--- src/rtl/servo_rom_sequencer.sv ---
// servo_rom_sequencer
//
// Walks the servo pulse-width ROM, clamps each fetched word to the safe
// servo range and drives a framed PWM output. Each ROM word is held for
// FRAMES_PER_STEP frames. The next word is prefetched during the last frame
// of a step, so the PWM waveform is never interrupted by a ROM access.
//
// Ports
//   clock          in   system clock, rising-edge
//   reset          in   synchronous, active-high
//   enable         in   run request (level)
//   rom_address    out  registered ROM address
//   rom_data       in   ROM read data, valid one cycle after rom_address
//   pwm            out  registered servo pulse
//   frame_start    out  one-cycle pulse on the first cycle of every frame
//   seq_wrap       out  one-cycle pulse when the address wraps LAST_ADDR -> 0
//   current_width  out  clamped width (ticks) in effect for the current frame
//   busy           out  high in every state except IDLE
//   state_dbg      out  current FSM state (IDLE=0, FETCH=1, LATCH=2, RUN=3)
module servo_rom_sequencer #(
    parameter int ADDR_LEN        = 8,
    parameter int DATA_LEN        = 13,
    parameter int TICK_DIV        = 50,
    parameter int FRAME_TICKS     = 20000,
    parameter int MIN_WIDTH       = 1000,
    parameter int MAX_WIDTH       = 2000,
    parameter int FRAMES_PER_STEP = 5,
    parameter int LAST_ADDR       = 255
) (
    input  logic                clock,
    input  logic                reset,
    input  logic                enable,
    output logic [ADDR_LEN-1:0] rom_address,
    input  logic [DATA_LEN-1:0] rom_data,
    output logic                pwm,
    output logic                frame_start,
    output logic                seq_wrap,
    output logic [DATA_LEN-1:0] current_width,
    output logic                busy,
    output logic [1:0]          state_dbg
);

    localparam int TW = (TICK_DIV > 1) ? $clog2(TICK_DIV) : 1;
    localparam int FW = (FRAME_TICKS > 1) ? $clog2(FRAME_TICKS) : 1;
    localparam int SW = (FRAMES_PER_STEP > 1) ? $clog2(FRAMES_PER_STEP) : 1;

    localparam logic [TW-1:0]       TICK_LAST  = TW'(TICK_DIV - 1);
    localparam logic [FW-1:0]       FRAME_LAST = FW'(FRAME_TICKS - 1);
    localparam logic [SW-1:0]       STEP_LAST  = SW'(FRAMES_PER_STEP - 1);
    localparam logic [ADDR_LEN-1:0] ADDR_LAST  = ADDR_LEN'(LAST_ADDR);

    typedef enum logic [1:0] {
        IDLE  = 2'd0,
        FETCH = 2'd1,
        LATCH = 2'd2,
        RUN   = 2'd3
    } state_t;

    state_t              state_q, state_d;
    logic [ADDR_LEN-1:0] addr_q, addr_d;
    logic                pwm_q, pwm_d;
    logic                fs_q, fs_d;
    logic                wrap_q, wrap_d;
    logic [DATA_LEN-1:0] cur_w_q, cur_w_d;
    logic [DATA_LEN-1:0] next_w_q, next_w_d;
    logic                busy_q, busy_d;
    logic [TW-1:0]       tick_q, tick_d;
    logic [FW-1:0]       ftick_q, ftick_d;
    logic [SW-1:0]       step_q, step_d;
    // Prefetch pipeline: bit 0 = address just issued, bit 1 = data on rom_data.
    logic [1:0]          pend_q, pend_d;

    logic [TW-1:0]       tick_adv;
    logic [FW-1:0]       ftick_adv;
    logic                frame_end;
    logic [SW-1:0]       step_adv;
    logic [DATA_LEN-1:0] rom_clamped;

    function automatic logic [DATA_LEN-1:0] clamp_width(input logic [DATA_LEN-1:0] w);
        if (w < DATA_LEN'(MIN_WIDTH)) return DATA_LEN'(MIN_WIDTH);
        if (w > DATA_LEN'(MAX_WIDTH)) return DATA_LEN'(MAX_WIDTH);
        return w;
    endfunction

    always_comb begin
        tick_adv    = (tick_q == TICK_LAST) ? '0 : tick_q + 1'b1;
        ftick_adv   = ftick_q;
        if (tick_q == TICK_LAST) begin
            ftick_adv = (ftick_q == FRAME_LAST) ? '0 : ftick_q + 1'b1;
        end
        frame_end   = (tick_q == TICK_LAST) && (ftick_q == FRAME_LAST);
        step_adv    = (step_q == STEP_LAST) ? '0 : step_q + 1'b1;
        rom_clamped = clamp_width(rom_data);
    end

    always_comb begin
        state_d  = state_q;
        addr_d   = addr_q;
        pwm_d    = pwm_q;
        fs_d     = 1'b0;
        wrap_d   = 1'b0;
        cur_w_d  = cur_w_q;
        next_w_d = next_w_q;
        tick_d   = tick_q;
        ftick_d  = ftick_q;
        step_d   = step_q;
        pend_d   = {pend_q[0], 1'b0};

        if (pend_q[1]) begin
            next_w_d = rom_clamped;
        end

        case (state_q)
            IDLE: begin
                pwm_d   = 1'b0;
                cur_w_d = '0;
                tick_d  = '0;
                ftick_d = '0;
                step_d  = '0;
                pend_d  = '0;
                if (enable) begin
                    addr_d  = '0;
                    state_d = FETCH;
                end
            end
            FETCH: begin
                state_d = LATCH;
            end
            LATCH: begin
                // Word 0 goes straight into the first frame as well as
                // into width_next.
                next_w_d = rom_clamped;
                cur_w_d  = rom_clamped;
                fs_d     = 1'b1;
                pwm_d    = (rom_clamped != '0);
                tick_d   = '0;
                ftick_d  = '0;
                step_d   = '0;
                if (STEP_LAST == '0) begin
                    addr_d    = (addr_q == ADDR_LAST) ? '0 : addr_q + 1'b1;
                    wrap_d    = (addr_q == ADDR_LAST);
                    pend_d[0] = 1'b1;
                end
                state_d = RUN;
            end
            RUN: begin
                if (frame_end) begin
                    // enable is only looked at on frame boundaries so a
                    // pulse is never cut short.
                    if (!enable) begin
                        state_d = IDLE;
                        pwm_d   = 1'b0;
                        cur_w_d = '0;
                        addr_d  = '0;
                        tick_d  = '0;
                        ftick_d = '0;
                        step_d  = '0;
                        pend_d  = '0;
                    end else begin
                        fs_d    = 1'b1;
                        cur_w_d = next_w_q;
                        pwm_d   = (next_w_q != '0);
                        tick_d  = '0;
                        ftick_d = '0;
                        step_d  = step_adv;
                        if (step_adv == STEP_LAST) begin
                            addr_d    = (addr_q == ADDR_LAST) ? '0 : addr_q + 1'b1;
                            wrap_d    = (addr_q == ADDR_LAST);
                            pend_d[0] = 1'b1;
                        end
                    end
                end else begin
                    tick_d  = tick_adv;
                    ftick_d = ftick_adv;
                    pwm_d   = (32'(ftick_adv) < 32'(cur_w_q));
                end
            end
            default: state_d = IDLE;
        endcase

        busy_d = (state_d != IDLE);
    end

    always_ff @(posedge clock) begin
        if (reset) begin
            state_q  <= IDLE;
            addr_q   <= '0;
            pwm_q    <= 1'b0;
            fs_q     <= 1'b0;
            wrap_q   <= 1'b0;
            cur_w_q  <= '0;
            next_w_q <= '0;
            busy_q   <= 1'b0;
            tick_q   <= '0;
            ftick_q  <= '0;
            step_q   <= '0;
            pend_q   <= '0;
        end else begin
            state_q  <= state_d;
            addr_q   <= addr_d;
            pwm_q    <= pwm_d;
            fs_q     <= fs_d;
            wrap_q   <= wrap_d;
            cur_w_q  <= cur_w_d;
            next_w_q <= next_w_d;
            busy_q   <= busy_d;
            tick_q   <= tick_d;
            ftick_q  <= ftick_d;
            step_q   <= step_d;
            pend_q   <= pend_d;
        end
    end

    assign rom_address   = addr_q;
    assign pwm           = pwm_q;
    assign frame_start   = fs_q;
    assign seq_wrap      = wrap_q;
    assign current_width = cur_w_q;
    assign busy          = busy_q;
    assign state_dbg     = state_q;

endmodule

--- config.mk ---
export PLATFORM = asap7
export DESIGN_NAME = servo_rom_sequencer
export DESIGN_NICKNAME = d
export VERILOG_FILES = /design/src/rtl/servo_rom_sequencer.sv
export SDC_FILE = /design/constraint.sdc
export NUM_CORES = 1
export LEC_CHECK = 0
export ABC_AREA = 1
export BUFFER_PORTS_ARGS = -buffer_cell BUFx2_ASAP7_75t_R
export CORE_MARGIN = 1
export CORE_UTILIZATION = 43
export CORNER = TC
export CTS_BUF_LIST = BUFx2_ASAP7_75t_R
export DETAILED_ROUTE_END_ITERATION = 16
export PLACE_DENSITY = 0.65
export SYNTH_ARGS = -nofsm -noshare
export SYNTH_HDL_FRONTEND = slang
export SYNTH_SLANG_ARGS = --single-unit
--- constraint.sdc ---
# times in ps, capacitances in fF
create_clock -name clock -period 300 [get_ports clock]
set_clock_uncertainty 20 [all_clocks]
set_input_delay 45 -clock clock [delete_from_list [all_inputs] [get_ports clock]]
set_output_delay 45 -clock clock [all_outputs]
set_load 2 [all_outputs]
# After elaboration in Yosys (flattened, before gate mapping)
# Cells that the tools add are included.
[totals] in_bits=16 wordCells=92 register_bits=66 out_inout_bits=27
[op_classes] n_addsub=4 mux=44 n_lt_le_gt_ge=3 bitwise=4 n_eq_ne=11 n_reduce_logical=14
[op_table] op="2-to-1 mux 13 bit" count=8
[op_table] op="2-to-1 mux 15 bit" count=3
[op_table] op="2-to-1 mux 8 bit" count=5
[op_table] op="case mux 13 bit (3 select lines)" count=1
[op_table] op="case mux 15 bit (2 select lines)" count=1
[op_table] op="nonzero test 13 bit" count=2
[op_table] op="case mux 8 bit (2 select lines)" count=1
[op_table] op="adder 15 x 1 -> 15 bit, second input constant" count=1
[op_table] op="equality test 15 bit, second input constant" count=1
[op_table] op="< comparator 15 x 13 -> 1 bit" count=1
[op_table] op="greater-than comparator 13 x 11 -> 1 bit, second input constant" count=1
[op_table] op="< comparator 13 x 10 -> 1 bit, second input constant" count=1
[op_table] op="2-to-1 mux 6 bit" count=2
[op_table] op="case mux 6 bit (2 select lines)" count=1
[op_table] op="2-to-1 mux 1 bit" count=10
[op_table] op="2-to-1 mux 3 bit" count=3
[op_table] op="adder 8 x 1 -> 8 bit, second input constant" count=1
[op_table] op="equality test 8 bit, second input constant" count=1
[op_table] op="2-to-1 mux 2 bit" count=4
[op_table] op="case mux 2 bit (4 select lines)" count=1
[op_table] op="nonzero test 2 bit" count=4
[op_table] op="adder 6 x 1 -> 6 bit, second input constant" count=1
[op_table] op="equality test 3 bit, second input constant" count=2
[op_table] op="equality test 6 bit, second input constant" count=1
[op_table] op="17 further kinds" count=23

# Depth between registers and ports, before layout
# Gate-level depths: netlist of the first run.
[logic_depth] word_depth=7 mapped_depth=14 ltp_nobuf=13

# Worst setup path after synthesis of the first run
# OpenSTA, ideal clock, no wires.
[synth_path] path_kind="flip-flop to flip-flop" from="reg tick_q[1]" to="reg pwm_q, in the netlist pwm" path_buffers=0 stages_incl_launch_ff=13 slack_ps=-50.7 period_less_slack_ps=350.7 t_required_ps=259.4 t_arrival_ps=310.1 setup_time_ps=20.6 path_cell_list="DFFHQNx1 -> INVx3 -> NOR2x2 -> NAND3x2 -> NOR3x2 -> NAND2x2 -> OAI21x1 -> XOR2x2 -> NAND2x2 -> NOR2x1 -> NAND2x1 -> NAND2x1 -> AOI21x1"
[synth_between] elab_chain_len=5
[synth_lines] item="from (decl)" line_no="67" text="logic [TW-1:0] tick_q, tick_d;"
[synth_lines] item="from (signal assigned)" line_no="207" text="tick_q <= tick_d;"
[synth_lines] item="equality test 6 bit *" line_no="88, 91"
[synth_lines] item="2-to-1 mux 15 bit" line_no="88" text="if (tick_q == TICK_LAST) begin"
[synth_lines] item="< comparator 15 x 13 -> 1 bit" line_no="175" text="pwm_d = (32'(ftick_adv) < 32'(cur_w_q));"
[synth_lines] item="2-to-1 mux 1 bit *" line_no="147" text="if (frame_end) begin"
[synth_lines] item="case mux 1 bit (3 select lines) *" line_no="113" text="case (state_q)"
[synth_lines] item="to (signal assigned)" line_no="201" text="pwm_q <= pwm_d;"
[synth_lines] item="to (decl)" line_no="61" text="logic pwm_q, pwm_d;"
# Mark *: on every way between the ends. The rest lies on a longest branch, timed or not.
# A chain may end at the register's enable or synchronous reset.

# Worst setup path in the final report of the first run
# Ends and elaborated chain as after synthesis.

==> metrics.cfg, run 1 <==
[place]
dp_cells=699
portBuffers=40
dp_slack_ps=-53.0
gp_congestion=0.568
hpwl_um=976
post_dp_cell_area_sq_um=71.1

[critical_path]
crit_chain=INVx3, NOR2x2, NAND3x2, NOR3x2, BUFx3, AOI21x1, NAND2x1, XOR2x2, NAND2x2, NOR2x1, NAND2x1, NAND2x1, AOI21x1
required_ps=333
cpMostUsedCell=NAND2x1
cp_slowest_cell=DFFHQNx1
cp-end-kind=register
max_stage_delay_ps=70
critPathKind=reg -> reg
cp-start-kind=register
crit_arrival_ps=378
critical_path_peak_fanout=5

[sta]
finalSetupViolations=35
max_freq_mhz=2900
fin_ws_ps=-44.7
post-route-period-util_pct=115
slew_violations=0
rsz0062_at_grt=yes
fin_crit_ps=345
hold_viol=0
tightest_slew_ps=92.0
slew_headroom_pct=71.2

[run_status]
outcome=finished with violations
violations=negative setup slack

[global_route]
grt_max_degree=28
grt_first_pass_wirelength_um=2070
grt_pass1_vias=4402
grt_overflow=0
grt_usage_pct=8.43

[die]
start_util_pct=43.8
rows=43
core_area_sq_um=136
die_w_um=13.8
fp.dieH_um=13.8
dieArea_sq_um=190
pin_count=43

[cells_and_area]
final_common_cell=BUFx3
drive_gt1_share_pct=42.8
final_cell_mix=85 x BUFx3, 82 x INVx1, 65 x BUFx2
n_antenna_cell=0
fin_area_sq_um=76.1
instances_no_fill=743
nets=670
syn2layout_area_growth_pct=27.7
utilization_pct=56.0

[drt]
routed_wl_um=1270
vias=4673
drt-wirelength-per-cell_um=1.71
drt_pass1_iterations=4
drcViolationCount=0
drt_iter0_markers=39
avgViaCountPerCell=6.29
final_antenna_net_count=0

[clock_network]
insertion_delay_ps=66
htree_levels=3
clock_sinks=62
clockRootBuffer=BUFx2
cts_buffers=9
cts_tree=built
path_clk_slew_ps=31
cts_max_path_buffers=2

[synthesis]
synth_area_leader_cell=DFFHQNx1
syn_inst=507
synth_comb_area_leader=simple AND/OR/NAND/NOR gates
synth_simple_gate_area_share_pct=29.6
ys_ff_latch=62
synthAdderAreaFrac_pct=0.220
yosys_warnings=1
ys_seq_area_share_pct=30.3
ys_top_cells_by_area=DFFHQNx1 30%, NOR2x1 7.0%, NAND2x1 6.3%, INVx1 6.1%, OA21x2 5.3%
synth_area_sq_um=59.6
synth_top_cell_area_share_pct=30.3
synth_xor_area_share_pct=4.03
synth_cell_types=39
postSynthAreaPerCell_sq_um=0.118
synth_compound_area_share_pct=25.8

[power]
power_leakage_nw=78.4
vdd_ir_drop_max_mv=2.22
powerDensity_nw_per_um2=8510

[job]
drv_cap=0

[hold_path]
hold_class=in -> reg

-- kinds of logic after synthesis --
family                   Yosys count
AND/OR/NAND/NOR                  180
AO/OA/AOI/OAI                    137
buffers and inverters            111
flip-flops                        62
XOR/XNOR                          15
adder cells (fa/ha/maj)            1
other                              1
-- metrics by stage --
step | power (mW) | TNS [ps] | hold slack [ps]
final | 0.648 | -919 | 6.63
after global routing | 0.670 | -1285 | 0.172
after CTS | 0.648 | -847 | 1.27
after detailed placement | 0.508 | -656 | 40.0
after global placement | 0.505 | -567 | 39.6
after floorplan | 0.455 | -775 | 36.7
-- worst max-delay path, delay by kind of cell, from the launching register on --
| family | cells | cell delay, ps |
|---|---|---|
| AO/OA/AOI/OAI | 2 | 27 |
| XOR/XNOR | 1 | 33 |
| buffers and inverters | 2 | 42 |
| flip-flops | 1 | 70 |
| AND/OR/NAND/NOR | 8 | 138 |
-- layer usage --
layer	routed length, um	track usage (%)	vias up	share of wire, %
M7	0	0	-	0
M5	29	2.23	0	2.3
M2	480	17.5	2502	38
M1	-	-	1943	-
M6	0	0	0	0
M4	83	2.53	41	6.5
M3	677	18.4	187	53
-- flip-flops by register name, summed over array words and instances (netlist names) --
register	flops
tick_q	6
busy	1
current_width	11
step_q	3
rom_address	8
next_w_q	11
seq_wrap	1
frame_start	1
pend_q	2
state_dbg	2
ftick_q	15
pwm	1
-- cell type report --
cell class / count / area, sq um
clock buffers: 10 / 0.729
clock inverters: 4 / 0.321
fillers: 704 / 59.9
inverters: 90 / 4.14
multi-input cells: 334 / 36.6
flip-flops and latches: 62 / 18.1
well taps: 86 / 2.51
tie cells: 2 / 0.0875
repair buffers: 155 / 13.6
-- timing repair --
item | in CTS | in global routing
hold buffers | 15 | 0
endpoints found under the hold margin | 15 | 0
gates resized for setup | 23 | 7
gates cloned | 2 | 0
setup buffers | 8 | 5
endpoints found under the setup margin | 33 | 37
pin swaps | 13 | 10
-- power breakdown --
group          switching [mW]  total [mW]  internal [mW]
Combinational           0.116       0.226          0.110
Sequential             0.0166       0.291          0.275
Clock                  0.0913       0.130         0.0391
Total                   0.224       0.648          0.424
-- synth_stat cells, drive strengths merged --
cell type  count
INV           90
AO22           6
NOR2          51
NAND3          9
OR4            5
AO21          35
AND3          23
AND5           1
OAI21         15
TIELO          1
AO32           7
XOR2          15
AND4           4
DFFHQN        62
OR2            2
OAI22          6
AND2          29
AOI211         4
OA21          31
MAJ            1
BUF           21
OA211          5
AOI21         24
NAND2         46
AOI221         4
OR3            4
NOR3           6
-- final timing paths --
check | from | endpoint | slack (ps) | cells past startpoint
max | tick_q[1] | pwm | -45 | 13
min reg2reg | pend_q[0] | pend_q[1] | 36 | 2
min | rom_data[10] | next_w_q[10] | 7 | 4
max reg2reg | tick_q[1] | pwm | -45 | 13
No activity file was read; power rests on OpenSTA's default activity.
==> run 2, diff against run 1 <==
CORE_ASPECT_RATIO = 1.4   (was default)
PLACE_DENSITY = 0.66   (was 0.65)
==> metrics.cfg, run 2 (synthesis results as in run 1) <==
[cells_and_area]
final_cell_mix=84 x BUFx3, 82 x INVx1, 62 x DFFHQNx1
fin_area_sq_um=75.4
instances_no_fill=753
syn2layout_area_growth_pct=26.4
fill_cells=717
drive_gt1_share_pct=41.6
final_common_cell=BUFx3
largest_register_ffs=15
n_antenna_cell=0
nets=663
largest-register=ftick_q

[clock_network]
cts_tree=built
insertion_delay_ps=65
clockRootBuffer=BUFx2
path_clk_slew_ps=34
cts_buffers=9
cts_max_path_buffers=2
htree_levels=3
clock_sinks=62

[global_route]
grt_pass1_vias=4543
grt_usage_pct=8.71
grt_first_pass_wirelength_um=2080
grt_overflow=0
grt_max_degree=21

[sta]
fin_crit_ps=350
fin_tns_setup_ps=-913
rsz0062_at_grt=yes
finalSetupViolations=33
hold_viol=0
fin_ws_ps=-50.4
slew_headroom_pct=58.9
max_freq_mhz=2850
slew_violations=0
whs_ps=4.12
tightest_slew_ps=132
post-route-period-util_pct=117

[die]
fp.dieH_um=15.9
dieArea_sq_um=190
core_area_sq_um=136
rows=51
start_util_pct=43.8
pin_count=43
die_w_um=12.0

[critical_path]
required_ps=330
cp-end-kind=register
cpMostUsedCell=AOI21x1
crit_arrival_ps=380
crit_chain=INVx3, NOR2x2, NAND3x2, NOR3x1, BUFx3, XOR2x2, AOI21x1, OAI21x1, NAND3x1, NOR2x1, NAND2x1, AOI21x1
cp_slowest_cell=DFFHQNx1
max_stage_delay_ps=71
critPathKind=reg -> reg
cp-start-kind=register
critical_path_peak_fanout=6

[power]
powerDensity_nw_per_um2=8510
power_leakage_nw=76.5
power_uw=641
vdd_ir_drop_max_mv=2.65

[drt]
final_antenna_net_count=0
drcViolationCount=0
drt-wirelength-per-cell_um=1.72
drt_iter0_markers=68
drt_pass1_iterations=2
avgViaCountPerCell=6.16
routed_wl_um=1290
vias=4640

[place]
hpwl_um=1010
gp_congestion=0.571
post_dp_cell_area_sq_um=71.4
portBuffers=40
dp_cells=713

[run_status]
violations=negative setup slack
outcome=finished with violations

[hold_path]
hold_class=in -> reg

[job]
drv_cap=0

## run 2: cell count changes in the layout (fill, tap and decap cells not counted), sizes merged
cell / change
INV: +2
BUF: -8
## run 2: layout make-up
type / instances / area, sq um / share of cell area (%)
clock inverters: 6 / 0.379 / 0.503
inverters: 90 / 4.14 / 5.49
multi-input cells: 334 / 36.2 / 48.0
repair buffers: 148 / 12.9 / 17.1
flip-flops and latches: 62 / 18.1 / 24.0
clock buffers: 9 / 0.656 / 0.870
tie cells: 2 / 0.0875 / 0.116
well taps: 102 / 2.97 / 3.95
## run 2: path summary, 6_finish.rpt
| kind | startpoint | to | slack [ps] | cells after the start |
|---|---|---|---|---|
| setup / recovery | tick_q[1] | pwm | -50 | 12 |
| hold / removal | rom_data[10] | next_w_q[10] | 4 | 4 |
| setup reg to reg | tick_q[1] | pwm | -50 | 12 |
| hold reg to reg | pend_q[0] | pend_q[1] | 40 | 2 |
## run 2: timing repair
action,in CTS,in global routing
setup buffers,8,5
resized for setup,19,2
setup endpoints to repair,32,36
hold buffers,10,2
gates cloned,2,0
endpoints found under the hold margin,10,2
pin swaps,9,18
## run 2: worst max-delay path: cells and delay by family (launching register included)
kind	cells	cell delay, ps
xor gates and xnor gates	1	34
buffers and inverters	2	46
AOI/OAI and AO/OA	3	40
and+or+nand+nor	6	122
DFF	1	71
## run 2: per-stage QoR
step / utilization (%) / worst slack, ps
floorplan: - / -50.7
global placement: 52.4 / -45.0
detailed placement: 52.4 / -49.7
CTS: 55.0 / -48.0
global route: 55.4 / -64.2
finish: 55.4 / -50.4
## run 2: power breakdown
group          leakage, nW  total [mW]  internal (mW)  switching, mW
combinational         61.8       0.223          0.107          0.116
sequential            13.7       0.291          0.275         0.0163
clock                0.972       0.127         0.0361         0.0910
## run 2: routing by layer
| metal | GRT usage, % | vias to the layer above | wire, um |
|---|---|---|---|
| M3 | 20.7 | 169 | 737 |
| M6 | 0 | 0 | 0 |
| M4 | 1.86 | 38 | 75 |
| M7 | 0 | - | 0 |
| M1 | - | 1932 | - |
| M2 | 16.3 | 2501 | 438 |
| M5 | 2.77 | 0 | 42 |
==> run 3, diff against run 2 <==
RECOVER_POWER = 100   (was default)
==> metrics.cfg, run 3 (synthesis results as in run 1) <==
[run_status]
outcome=finished with violations
violations=negative setup slack

[drt]
avgViaCountPerCell=6.16
dr_wl_m3_um=737
highest_layer=M5
wl_m4_um=75
routed_wl_um=1290
drt_iter0_markers=68
drcViolationCount=0
vias=4639
routedLengthm2_um=438
drt_pass1_iterations=2
final_antenna_net_count=0
drt-wirelength-per-cell_um=1.72

[critical_path]
cpMostUsedCell=AOI21x1
cp-end-kind=register
cp-start-kind=register
crit_family=simple AND/OR/NAND/NOR gates
critical_path_peak_fanout=6
crit_arrival_ps=380
crit_chain=INVx3, NOR2x2, NAND3x2, NOR3x1, BUFx3, XOR2x2, AOI21x1, OAI21x1, NAND3x1, NOR2x1, NAND2x1, AOI21x1
required_ps=330
cp_slowest_cell=DFFHQNx1
critPathKind=reg -> reg
max_stage_delay_ps=71
critPathBufInv=2

[cells_and_area]
syn2layout_area_growth_pct=26.1
n_antenna_cell=0
largest_register_ffs=15
fill_cells=718
drive_gt1_share_pct=41.5
largest-register=ftick_q
instances_no_fill=753
final_cell_mix=83 x INVx1, 76 x BUFx3, 70 x BUFx2
nets=663
final_common_cell=INVx1

[sta]
slew_headroom_pct=58.9
fin_crit_ps=350
slew_violations=0
finalSetupViolations=33
tightest_slew_ps=132
rsz0062_at_grt=yes
fin_ws_ps=-50.5
hold_viol=0
max_freq_mhz=2850
post-route-period-util_pct=117

[hold_path]
hold_class=in -> reg

[place]
portBuffers=40
dp_cells=713
dp_slack_ps=-49.7
gp_congestion=0.571
hpwl_um=1010

[die]
core_area_sq_um=136
pin_count=43
fp.dieH_um=15.9
rows=51
dieArea_sq_um=190
start_util_pct=43.8
die_w_um=12.0

[global_route]
grt_usage_pct=8.71
grt_first_pass_wirelength_um=2080
grt_max_degree=21
grt_pass1_vias=4543
grt_overflow=0

[clock_network]
cts_buffers=9
htree_levels=3
cts_max_path_buffers=2
clock_sinks=62
path_clk_slew_ps=34
cts_tree=built
clockRootBuffer=BUFx2
insertion_delay_ps=65

[job]
drv_cap=0

[power]
vdd_ir_drop_max_mv=2.64
powerDensity_nw_per_um2=8490
power_leakage_nw=75.9

## run 3: per-stage QoR
step	TNS, ps	hold WS [ps]	util, %	area [sq um]	total power [mW]
after floorplan	-775	36.7	-	59.8	0.455
after CTS	-875	0.274	55.0	74.9	0.640
final	-912	4.12	55.3	75.2	0.639
after global routing	-1282	1.73	55.3	75.2	0.660
after detailed placement	-731	40.9	52.4	71.4	0.508
after global placement	-667	41.1	52.4	71.4	0.506
## run 3: repair_timing
action                                  CTS  global route
endpoints found under the hold margin    10             2
hold buffers                             10             2
pin swaps                                 9            18
setup buffers                             8             5
gates cloned                              2             0
resized for setup                        19             2
endpoints found under the setup margin   32            36
## run 3: worst paths after layout
path	startpoint	end	slack, ps	cells past startpoint
hold / removal	rom_data[10]	next_w_q[10]	4	4
setup reg to reg	tick_q[1]	pwm	-50	12
setup / recovery	tick_q[1]	pwm	-50	12
hold reg to reg	pend_q[0]	pend_q[1]	40	2
## run 3: power breakdown
part	switching (mW)	internal [mW]	total [mW]
clock	0.0910	0.0361	0.127
combinational	0.116	0.105	0.221
sequential	0.0159	0.275	0.291
## run 3: cell type report
class | instances | area (sq um) | share of cell area (%)
flip-flops and latches | 62 | 18.1 | 24.0
inverters | 90 | 4.13 | 5.49
multi-input cells | 334 | 36.2 | 48.1
clock inverters | 6 | 0.379 | 0.504
repair buffers | 148 | 12.7 | 16.9
well taps | 102 | 2.97 | 3.96
tie cells | 2 | 0.0875 | 0.116
clock buffers | 9 | 0.656 | 0.873
## run 3: routing by layer
layer  track usage, %  vias to the layer above
M1                  -                     1932
M2               16.3                     2500
M3               20.7                      169
M4               1.86                       38
M5               2.77                        0
M6                  0                        0
M7                  0                        -
## run 3: worst register-to-register path: stages (launching register included)
cell and delay, ps:
DFFHQNx1 71, INVx3 17, NOR2x2 16, NAND3x2 30, NOR3x1 41, BUFx3 30, XOR2x2 34, AOI21x1 12
OAI21x1 17, NAND3x1 13, NOR2x1 13, NAND2x1 11, AOI21x1 12
